### src/rtl/keypad_entry_ctrl.sv
// Keypad entry controller: collects up to four BCD digits, commits them on enter,
// and holds the committed value until the consumer accepts it.
module keypad_entry_ctrl #(
   parameter logic [23:0] IDLE_TIMEOUT = 24'd10_000_000
) (
   input  logic        CLK,
   input  logic        RESET,
   input  logic [4:0]  KEY_IN,
   input  logic        press,
   output logic [15:0] VALUE,
   output logic        VALUE_VALID,
   input  logic        VALUE_READY,
   output logic [15:0] DIGITS,
   output logic [2:0]  COUNT,
   output logic        ERR,
   output logic        BUSY
);

   typedef enum logic [1:0] {StIdle, StEntry, StHold} state_e;

   localparam logic [3:0] KeyEnter = 4'hA;
   localparam logic [3:0] KeyBack  = 4'hB;
   localparam logic [3:0] KeyClear = 4'hC;

   state_e      state_q, state_d;
   logic        press_q;
   logic [15:0] digits_q, digits_d;
   logic [2:0]  count_q, count_d;
   logic [15:0] value_q, value_d;
   logic        valid_q, valid_d;
   logic        err_q, err_d;
   logic        busy_q, busy_d;
   logic [23:0] timer_q, timer_d;

   logic       accept;
   logic [3:0] key;
   logic       is_digit;

   assign accept   = press && !press_q && !KEY_IN[4];
   assign key      = KEY_IN[3:0];
   assign is_digit = (key <= 4'd9);

   always_comb begin
      state_d  = state_q;
      digits_d = digits_q;
      count_d  = count_q;
      value_d  = value_q;
      valid_d  = valid_q;
      err_d    = 1'b0;
      timer_d  = 24'd0;
      unique case (state_q)
         StIdle: begin
            if (accept) begin
               if (is_digit) begin
                  digits_d = {12'h000, key};
                  count_d  = 3'd1;
                  state_d  = StEntry;
               end else if (key == KeyEnter) begin
                  err_d = 1'b1;
               end
            end
         end
         StEntry: begin
            if (accept) begin
               // Any accepted key, including ignored D/E/F, restarts the inactivity timer.
               if (is_digit) begin
                  if (count_q < 3'd4) begin
                     digits_d = {digits_q[11:0], key};
                     count_d  = count_q + 3'd1;
                  end else begin
                     err_d = 1'b1;
                  end
               end else if (key == KeyEnter) begin
                  value_d  = digits_q;
                  valid_d  = 1'b1;
                  digits_d = 16'h0000;
                  count_d  = 3'd0;
                  state_d  = StHold;
               end else if (key == KeyBack) begin
                  digits_d = {4'h0, digits_q[15:4]};
                  count_d  = count_q - 3'd1;
                  if (count_q == 3'd1) begin
                     state_d = StIdle;
                  end
               end else if (key == KeyClear) begin
                  digits_d = 16'h0000;
                  count_d  = 3'd0;
                  state_d  = StIdle;
               end
            end else if (timer_q == IDLE_TIMEOUT - 24'd1) begin
               digits_d = 16'h0000;
               count_d  = 3'd0;
               state_d  = StIdle;
            end else begin
               timer_d = timer_q + 24'd1;
            end
         end
         StHold: begin
            // Keys are dropped here; press_q still tracks press so a held key is not
            // re-accepted once the value is taken.
            if (VALUE_READY) begin
               valid_d = 1'b0;
               state_d = StIdle;
            end
         end
         default: begin
            state_d = StIdle;
         end
      endcase
      busy_d = (state_d != StIdle);
   end

   always_ff @(posedge CLK) begin
      if (RESET) begin
         state_q  <= StIdle;
         press_q  <= 1'b0;
         digits_q <= 16'h0000;
         count_q  <= 3'd0;
         value_q  <= 16'h0000;
         valid_q  <= 1'b0;
         err_q    <= 1'b0;
         busy_q   <= 1'b0;
         timer_q  <= 24'd0;
      end else begin
         state_q  <= state_d;
         press_q  <= press;
         digits_q <= digits_d;
         count_q  <= count_d;
         value_q  <= value_d;
         valid_q  <= valid_d;
         err_q    <= err_d;
         busy_q   <= busy_d;
         timer_q  <= timer_d;
      end
   end

   assign VALUE       = value_q;
   assign VALUE_VALID = valid_q;
   assign DIGITS      = digits_q;
   assign COUNT       = count_q;
   assign ERR         = err_q;
   assign BUSY        = busy_q;

endmodule

### config.mk
export PLATFORM = asap7
export DESIGN_NAME = keypad_entry_ctrl
export DESIGN_NICKNAME = d
export VERILOG_FILES = /design/src/rtl/keypad_entry_ctrl.sv
export SDC_FILE = /design/constraint.sdc
export NUM_CORES = 1
export LEC_CHECK = 0
export BUFFER_PORTS_ARGS = -buffer_cell BUFx2_ASAP7_75t_R
export CAP_MARGIN = 20
export CORE_UTILIZATION = 40
export CORNER = TC
export CTS_CLUSTER_DIAMETER = 8
export DETAILED_ROUTE_END_ITERATION = 6
export HOLD_SLACK_MARGIN = 6.0
export PLACE_DENSITY = 0.58
export SYNTH_ARGS = -nofsm -noshare
export SYNTH_HDL_FRONTEND = slang
export SYNTH_SLANG_ARGS = --single-unit
export TNS_END_PERCENT = 1
### constraint.sdc
# times in ps, capacitances in fF
create_clock -name CLK -period 868 [get_ports CLK]
set_input_delay 130.2 -clock CLK [delete_from_list [all_inputs] [get_ports CLK]]
set_output_delay 130.2 -clock CLK [all_outputs]
set_load 0.5 [all_outputs]
==> impl_metrics.ini, run 1 <==
[run_status]
status = complete, no violations

[logic_synthesis]
synth_comb_area_leader = simple AND/OR/NAND/NOR gates
synth_top_area_share_pct = 42.25
syn_area_per_cell_sq_um = 0.1271
synth_compound_area_share_pct = 20.28
synth_cells = 353
ys_seq_area_share_pct = 42.25
synth_largest_area_cell = DFFHQNx1
synthFlopType = DFFHQNx1
yosys.area_share.simple_pct = 26.94
ys_async_sr_fraction_pct = 0
ys_types = 29
yosys-top-cells-count = 65 x DFFHQNx1, 51 x INVx1, 30 x NAND2x1, 26 x OA211x2, 22 x AND3x1
yosysMostFrequentCell = DFFHQNx1
yosys_warnings = 1
synth_area_leaders = DFFHQNx1 42%, OA211x2 6.8%, NAND2x1 5.8%
synth_seq_cells = 65
syn-cell-area_sq_um = 44.86
synth_nets = 362
synthAdderAreaFrac_pct = 0
synth_xor_area_share_pct = 2.502

[floorplan]
die_w_um = 12.59
die_h_um = 12.59
start_util_pct = 41.53
coreArea_sq_um = 108.0
io_pins = 47
rows = 38
dieArea_sq_um = 158.5

[critical_path]
ff2ff_path_depth = 6
reg2reg_from = timer_q[0]
rrSetupSlack_ps = 440
crit_required_ps = 928
crit_start = timer_q[0]
endpoint_kind = flip-flop
path_max_fanout = 20
path_class = reg -> reg
cp-start-kind = flip-flop
arrival_ps = 488
worstReg2RegEnd = COUNT[0]

[timing]
clock.fmax_ghz = 2.334
worst_pin_slew_ps = 192.6
grt_setup_unrepaired = false
drv_slew = 0
skew_ps = 6.656
fin_ws_ps = 439.5
setup_violations = 0
finalHoldViolCount = 0
period_minus_slack_ps = 428.5
fin_crit_sh_pct = 49.36
max_slew_margin_pct = 39.81
final.setup.tns_ps = 0

[global_routing]
grtUsagem2_pct = 16.38
grt_busiest_layer = M2
grt_start_max_net_pins = 31
grtUsageTotal_pct = 6.623
use_m4_pct = 2.367
m3_usage_pct = 12.12
grt_pass1_wl_mm = 1.386
grt_overflow_total = 0
grt_pass1_vias = 2901

[place]
io_buffers = 46
dp_cells = 459
hpwl_um = 622.5
pre_cts_ws_ps = 379.8
place.gp.congestion = 0.5453

[drt]
avgViaCountPerCell = 6.739
first_iter_violations = 78
drc_errors = 0
wl_m2_um = 401
ant_nets = 0
firstDrtPassIters = 3
vias = 3201
m4_length_um = 59
m3_wirelength_um = 380
wl_um = 858
routedWlPerCell_um = 1.806

[cts]
clk_path_buf_depth = 2
htreeDepth = 3
numCtsBuffers = 9
clkTransAtPathRegs_ps = 35
post_cts_resized = 0
clkLatencyLatePin_ps = 64
cts_tree = built
cts_hold_buffers = 0
clockRootBuffer = BUFx2
post-cts-setup-buffers = 0
clock_sinks = 65

[layout]
drive_above_1_share_pct = 33.08
antenna_cells = 0
area_delta_synth_final_pct = 14.59
layout.cells.non_filler = 475
nets = 403

[power_and_ir_drop]
powerDensity_nw_per_um2 = 3654
ir_worst_vdd_mv = 1.295
combinationalPowerShare_pct = 8.9
swShare_pct = 23.34
power_frac_seq_pct = 48.7
p_int_uw = 143.9
switchingPower_uw = 43.85
power_frac_clock_pct = 42.4
p_leak_uw = 0.04874

[min_path]
hp-start = timer_q[4]
hold_depth = 2
hp-class = reg -> reg
min_to = timer_q[4]

[run]
cap_violations = 0
-- final cells by class --
type                    instances  area [sq um]
multi-input cells             220         22.31
flip-flops and latches         65         18.95
well taps                      76         2.216
repair buffers                 47         3.499
fillers                       583         56.63
inverters                      51         2.231
clock inverters                 1       0.07290
clock buffers                  15         2.129
-- registers in the layout, indices dropped and copies added (netlist names), 2 cells and up --
register and flops:
COUNT 3, DIGITS 16, VALUE 16, state_q 2
timer_q 24
-- cells in the final DEF (no fill, tap or decap) --
master | Yosys | routed
AND2x2 | 12 | 12
AND2x4 | 1 | 1
AND3x1 | 22 | 22
AND4x1 | 16 | 16
AND5x1 | 2 | 2
AO21x1 | 17 | 17
AO21x2 | 10 | 10
AO221x1 | 2 | 2
AO22x1 | 12 | 12
AOI21x1 | 3 | 3
BUFx10 | 0 | 2
BUFx2 | 14 | 56
BUFx24 | 0 | 2
BUFx4f | 1 | 1
BUFx6f | 1 | 1
DFFHQNx1 | 65 | 65
INVx1 | 51 | 51
INVx3 | 0 | 1
NAND2x1 | 30 | 30
NAND3x1 | 1 | 1
NOR2x1 | 15 | 15
NOR3x1 | 1 | 1
OA211x2 | 26 | 26
OA21x2 | 6 | 6
OAI21x1 | 5 | 5
OAI22x1 | 1 | 1
OR2x2 | 7 | 7
OR3x1 | 16 | 16
OR4x1 | 7 | 7
OR5x1 | 1 | 1
XOR2x2 | 7 | 7
-- worst max path at each step --
stage / endpoint / slack, ps
global placement: COUNT[0] / 381
detailed placement: COUNT[0] / 380
global route: DIGITS[4] / 422
finish: COUNT[0] / 440
CTS: DIGITS[4] / 445
floorplan: COUNT[2] / 525
-- power groups by stage --
stage,combinational (uW),sequential (uW),clock (uW)
after floorplan,13.2,95.4,0
after global placement,16.5,95.5,0
after detailed placement,16.6,95.5,0
after CTS,16.7,91.5,80.3
after global routing,17.5,91.5,83.3
final,16.6,91.5,79.7
-- per-stage QoR --
| stage | power, uW | area [sq um] | utilization [%] | hold slack [ps] |
|---|---|---|---|---|
| 5_1_grt | 192.4 | 51.41 | 47.58 | 65.50 |
| 4_1_cts | 188.4 | 51.41 | 47.58 | 64.14 |
| 6_report | 187.8 | 51.41 | 47.58 | 63.75 |
| 3_3_place_gp | 112.0 | 49.06 | 45.41 | 65.06 |
| 2_1_floorplan | 108.6 | 44.86 | - | 63.46 |
| 3_5_place_dp | 112.1 | 49.21 | 45.55 | 65.41 |
-- cell families after synthesis --
group	after synthesis
compound gates	82
xor+xnor	7
buf+inv	68
flops	65
simple gates	131
-- critical path, cell delays in order (launching register included) --
cell and delay, ps:
DFFHQNx1 72, OR5x1 62, OR3x1 50, NOR3x1 17, AO221x1 85, NAND2x1 79, OA211x2 51
-- routing by layer --
layer | share of wire, % | up-vias
M5 | 2.0 | 0
M1 | - | 1296
M6 | 0 | 0
M7 | 0 | -
M2 | 47 | 1733
M3 | 44 | 144
M4 | 6.9 | 28
No activity file was read; power rests on OpenSTA's default activity.
==> run 2, diff against run 1 <==
Settings changed: ABC_AREA set to 1, PLACE_DENSITY 0.58 to 0.57.
Clock period 868 ps to 430 ps, I/O delays scaled along.
==> run 2 against run 1 <==
Die area is 22% higher; first-iteration DRC count is 18% lower; power up 97%; cell count increased by 24%; register-to-register slack worse by 370 ps; worst hold slack worse by 39 ps; worst setup slack got worse by 370 ps; non-clock buffer count up 2; combinational power up 110%; global-route usage up 0.38 points; largest power group unchanged; routed wire length increased by 22%.
==> impl_metrics.ini, run 2 <==
[cts]
post_cts_resized = 0
clkLatencyLatePin_ps = 63
clockRootBuffer = BUFx4
clk_path_buf_depth = 2
cts_hold_buffers = 0
clkTransAtPathRegs_ps = 22
clock_sinks = 65
cts_tree = built
htreeDepth = 3
numCtsBuffers = 9
post-cts-setup-buffers = 0

[timing]
grt_setup_unrepaired = false
period_minus_slack_ps = 356.7
finalHoldViolCount = 0
final.setup.tns_ps = 0
clock.fmax_ghz = 2.803
drv_slew = 0
worst_pin_slew_ps = 162.6
max_slew_margin_pct = 49.19
skew_ps = 3.781
fin_crit_sh_pct = 82.96
setup_violations = 0
holdWs_ps = 25.03

[logic_synthesis]
synth_area_leaders = DFFHQNx1 34%, NAND3x1 8.5%, NAND2x1 8.4%
yosys-top-cells-count = 70 x INVx1, 65 x DFFHQNx1, 54 x NAND2x1, 38 x NOR2x1
synth_seq_cells = 65
yosys_warnings = 1
synth_largest_area_cell = DFFHQNx1
synthFlopType = DFFHQNx1
synth_top_area_share_pct = 33.52
syn_area_per_cell_sq_um = 0.1245
synth_cells = 454
syn-cell-area_sq_um = 56.54
synth_nets = 463
ys_async_sr_fraction_pct = 0
yosysMostFrequentCell = INVx1
ys_seq_area_share_pct = 33.52
ys_types = 30

[drt]
ant_nets = 0
wl_mm = 1.045
m4_length_um = 70
m3_wirelength_um = 511
wl_m2_um = 422
drc_errors = 0
avgViaCountPerCell = 6.354
firstDrtPassIters = 3
vias = 3749
routedWlPerCell_um = 1.771
first_iter_violations = 64

[critical_path]
cp-start-kind = flip-flop
slowest_stage = DFFHQNx1
path_max_fanout = 19
worstReg2RegEnd = DIGITS[10]
rrSetupSlack_ps = 73
endpoint_kind = flip-flop
cp_slowest_stage_delay_ps = 81
arrival_ps = 403
reg2reg_from = state_q[1]
path_class = reg -> reg
crit_required_ps = 477
crit_top_cell = NOR2x2
path_cells = INVx5, NOR2x2, INVx8, NOR2x2, NAND2x2, NOR2x2, NOR2x2, NAND3x1, AOI21x1
ff2ff_path_depth = 9

[min_path]
hold_depth = 2
min_to = press_q
hp-start = press
hp-class = in -> reg

[global_routing]
grt_overflow_total = 0
grt_start_max_net_pins = 23
grtUsageTotal_pct = 7.006
grt_pass1_vias = 3619
grt_pass1_wl_mm = 1.725

[floorplan]
die_h_um = 13.89
dieArea_sq_um = 192.9
coreArea_sq_um = 137.3
start_util_pct = 41.18
die_w_um = 13.89
io_pins = 47
rows = 43

[layout]
final_common_cell = INVx1
most-common-layout-cells = 70 x INVx1, 65 x DFFHQNx1, 54 x NAND2x1
area_delta_synth_final_pct = 12.15
num-fill-cells = 710
final_cell_area_sq_um = 63.41
regMostFlops = timer_q
utilization_pct = 46.18
nets = 509
largest_reg_flops = 24
drive_above_1_share_pct = 27.58
antenna_cells = 0

[place]
post_dp_cell_area_sq_um = 61.38
hpwl_um = 804.9
place.gp.congestion = 0.5314
io_buffers = 46

[power_and_ir_drop]
power_frac_clock_pct = 41.2
ir_worst_vdd_mv = 2.024
power_uw = 370.0
powerDensity_nw_per_um2 = 5836
switchingPower_uw = 91.27
p_leak_uw = 0.05655
swShare_pct = 24.66
combinationalPowerShare_pct = 9.6
p_int_uw = 278.7
power_frac_seq_pct = 49.1

[run_status]
status = complete, no violations

[run]
cap_violations = 0
==> run 2: changes by cell type in the layout (fill, tap and decap cells not counted), sizes merged, moves of 5 or more <==
cell | before | now
AOI21 | 3 | 35
OR2 | 7 | 2
AO22 | 12 | 0
AO21 | 27 | 6
OA21 | 6 | 34
INV | 52 | 74
OR3 | 16 | 4
NAND3 | 1 | 31
AND4 | 16 | 2
OA211 | 26 | 0
NAND2 | 30 | 56
AND3 | 22 | 17
NOR2 | 15 | 42
OAI21 | 5 | 35
==> run 2: through the flow <==
stage / setup slack, ps / cells
after CTS: 73.57 / 590
after global placement: 79.00 / 575
after detailed placement: 75.90 / 575
after global routing: 56.32 / 590
final: 73.28 / 590
after floorplan: 107.8 / 454
==> run 2: cell type report <==
cell class              count  area [sq um]  share of cell area (%)
multi-input cells         301         32.88                   51.85
flip-flops and latches     65         18.95                   29.89
inverters                  74         3.426                   5.404
clock buffers              15         2.027                   3.196
repair buffers             49         3.616                   5.702
well taps                  86         2.508                   3.955
==> run 2: critical path, delay by kind of cell (launching register included) <==
family | cells | cell delay, ps
DFF | 1 | 81
and+or+nand+nor | 6 | 185
buffers and inverters | 2 | 42
AOI/OAI and AO/OA | 1 | 16
==> run 2: kinds of logic after synthesis <==
kind of cell    count (synthesis)  synth area share (%)
simple gates                  177                 32.75
compound gates                113                 22.28
buf+inv                        88                 8.329
flops                          65                 33.52
xor+xnor                       11                 3.120
==> run 2: power by group through the flow <==
stage          combinational (uW)  clock, uW  sequential [uW]
6_report                     35.6        153              182
5_1_grt                      37.5        162              182
4_1_cts                      36.0        156              182
3_5_place_dp                 35.9          0              189
3_3_place_gp                 35.8          0              189
2_1_floorplan                31.4          0              189
==> run 2: worst max path at each step <==
stage | to | cells past startpoint | startpoint
floorplan | COUNT[0] | 10 | state_q[1]
global placement | timer_q[18] | 8 | state_q[1]
detailed placement | timer_q[18] | 8 | state_q[1]
CTS | timer_q[18] | 8 | state_q[1]
global route | timer_q[18] | 8 | state_q[1]
finish | DIGITS[10] | 9 | state_q[1]
==> run 2: metal layers <==
metal	track usage [%]	share of wire [%]	up-vias
M1	-	-	1549
M2	15.32	40	2021
M3	13.78	49	141
M4	2.524	6.7	38
M5	2.633	3.8	0
M6	0	0	0
M7	0	0	-
==> run 3, diff against run 2 <==
Settings changed: ABC_AREA 1 to 0, PLACE_DENSITY 0.57 to 0.58.
Clock period 430 ps to 370 ps, I/O delays scaled along.
==> run 3 against run 2 <==
Clock power shrank 13%; register-to-register slack got worse by 45 ps; sequential share of layout area is 6.7 points higher.
==> impl_metrics.ini, run 3 (same netlist as run 1, synthesis figures left out) <==
[drt]
firstDrtPassIters = 3
first_iter_violations = 93
m3_wirelength_um = 394
wl_um = 873
routedWlPerCell_um = 1.789
drc_errors = 0
vias = 3147
ant_nets = 0
avgViaCountPerCell = 6.449
m4_length_um = 58
wl_m2_um = 397

[floorplan]
start_util_pct = 41.53
io_pins = 47
coreArea_sq_um = 108.0
die_w_um = 12.59
rows = 38
die_h_um = 12.59
dieArea_sq_um = 158.5

[timing]
finalHoldViolCount = 0
skew_ps = 5.575
max_slew_margin_pct = 59.88
setup_violations = 0
clock.fmax_ghz = 2.930
grt_setup_unrepaired = false
drv_slew = 0
worst_pin_slew_ps = 128.4
final.setup.tns_ps = 0
fin_crit_sh_pct = 92.24
period_minus_slack_ps = 341.3

[power_and_ir_drop]
combinationalPowerShare_pct = 10.7
switchingPower_uw = 97.27
powerDensity_nw_per_um2 = 7520
p_leak_uw = 0.04912
power_frac_seq_pct = 55.2
power_frac_clock_pct = 34.1
ir_worst_vdd_mv = 3.061
p_int_uw = 291.7
swShare_pct = 25.00

[layout]
area_delta_synth_final_pct = 15.31
final_common_cell = DFFHQNx1
most-common-layout-cells = 65 x DFFHQNx1, 60 x BUFx2, 51 x INVx1
nets = 416
multiInputGateArea_sq_um = 22.31
num-fill-cells = 609
regMostFlops = timer_q
seq_area_sq_um = 18.95
layout.cells.non_filler = 488
antenna_cells = 0
utilization_pct = 47.88
drive_above_1_share_pct = 35.19
largest_reg_flops = 24

[place]
dp_cells = 470
io_buffers = 46
hpwl_um = 636
place.gp.congestion = 0.5425

[global_routing]
grtUsageTotal_pct = 6.854
grt_pass1_wl_mm = 1.411
grt_start_max_net_pins = 30
grt_overflow_total = 0
grt_pass1_vias = 2928

[cts]
clockRootBuffer = BUFx2
htreeDepth = 3
clkLatencyLatePin_ps = 64
clkTransAtPathRegs_ps = 31
post-cts-setup-buffers = 0
numCtsBuffers = 9
cts_tree = built
clock_sinks = 65
clk_path_buf_depth = 2

[critical_path]
arrival_ps = 400
path_class = reg -> reg
path_max_fanout = 19
crit_required_ps = 429
cp-start-kind = flip-flop
endpoint_kind = flip-flop

[run]
cap_violations = 0

[min_path]
hp-class = in -> reg

[run_status]
status = complete, no violations
-- run 3: changes by cell type in the layout (fill, tap and decap cells not counted), sizes merged, moves of 14 or more --
cell / change
NOR2: -27
AO21: +21
NAND3: -30
OAI21: -30
OA21: -28
AND4: +14
OA211: +26
INV: -22
AOI21: -32
NAND2: -26
-- run 3: final timing paths --
path / startpoint / endpoint / slack, ps / cells past startpoint
min: VALUE_READY / state_q[1] / 18 / 3
max: timer_q[1] / COUNT[0] / 29 / 6
min reg2reg: timer_q[4] / timer_q[4] / 65 / 2
max reg2reg: timer_q[1] / COUNT[0] / 29 / 6
-- run 3: per-layer routing --
layer	global-route usage [%]	part of all wire, %	vias up
M7	0	0	-
M6	0	0	0
M5	1.781	2.6	0
M4	3.033	6.6	32
M3	12.09	45	125
M2	16.87	45	1668
M1	-	-	1322
-- run 3: worst max-delay path: stages, from the launching register on --
cell and delay (ps):
DFFHQNx1 68, OR5x1 62, OR3x1 49, NOR3x1 17
AO221x1 39, NAND2x1 51, OA211x2 48
-- run 3: timing repair --
item	CTS	global route
resized for setup	0	0
endpoints found under the hold margin	1	1
hold buffers	1	1
-- run 3: final cells by class --
class	count	share of cell area (%)
multi-input cells	220	43.12
flip-flops and latches	65	36.64
repair buffers	60	8.794
inverters	51	4.312
well taps	76	4.284
clock buffers	15	2.706
clock inverters	1	0.1409
-- run 3: through the flow --
stage	setup slack, ps	hold slack (ps)	area (sq um)	power (uW)
floorplan	29.90	62.53	44.86	254.6
global placement	36.36	66.91	50.11	265.4
detailed placement	31.92	65.92	50.11	265.5
CTS	29.39	7.999	51.66	390.8
global route	17.15	12.27	51.73	400.4
finish	28.72	18.36	51.73	389.0
-- run 3: power groups by stage --
stage / clock [uW] / sequential [uW] / combinational, uW
after detailed placement: 0 / 224 / 41.5
after global placement: 0 / 224 / 41.4
after global routing: 142 / 215 / 44.1
after floorplan: 0 / 224 / 30.9
final: 133 / 215 / 41.7
after CTS: 134 / 215 / 41.7
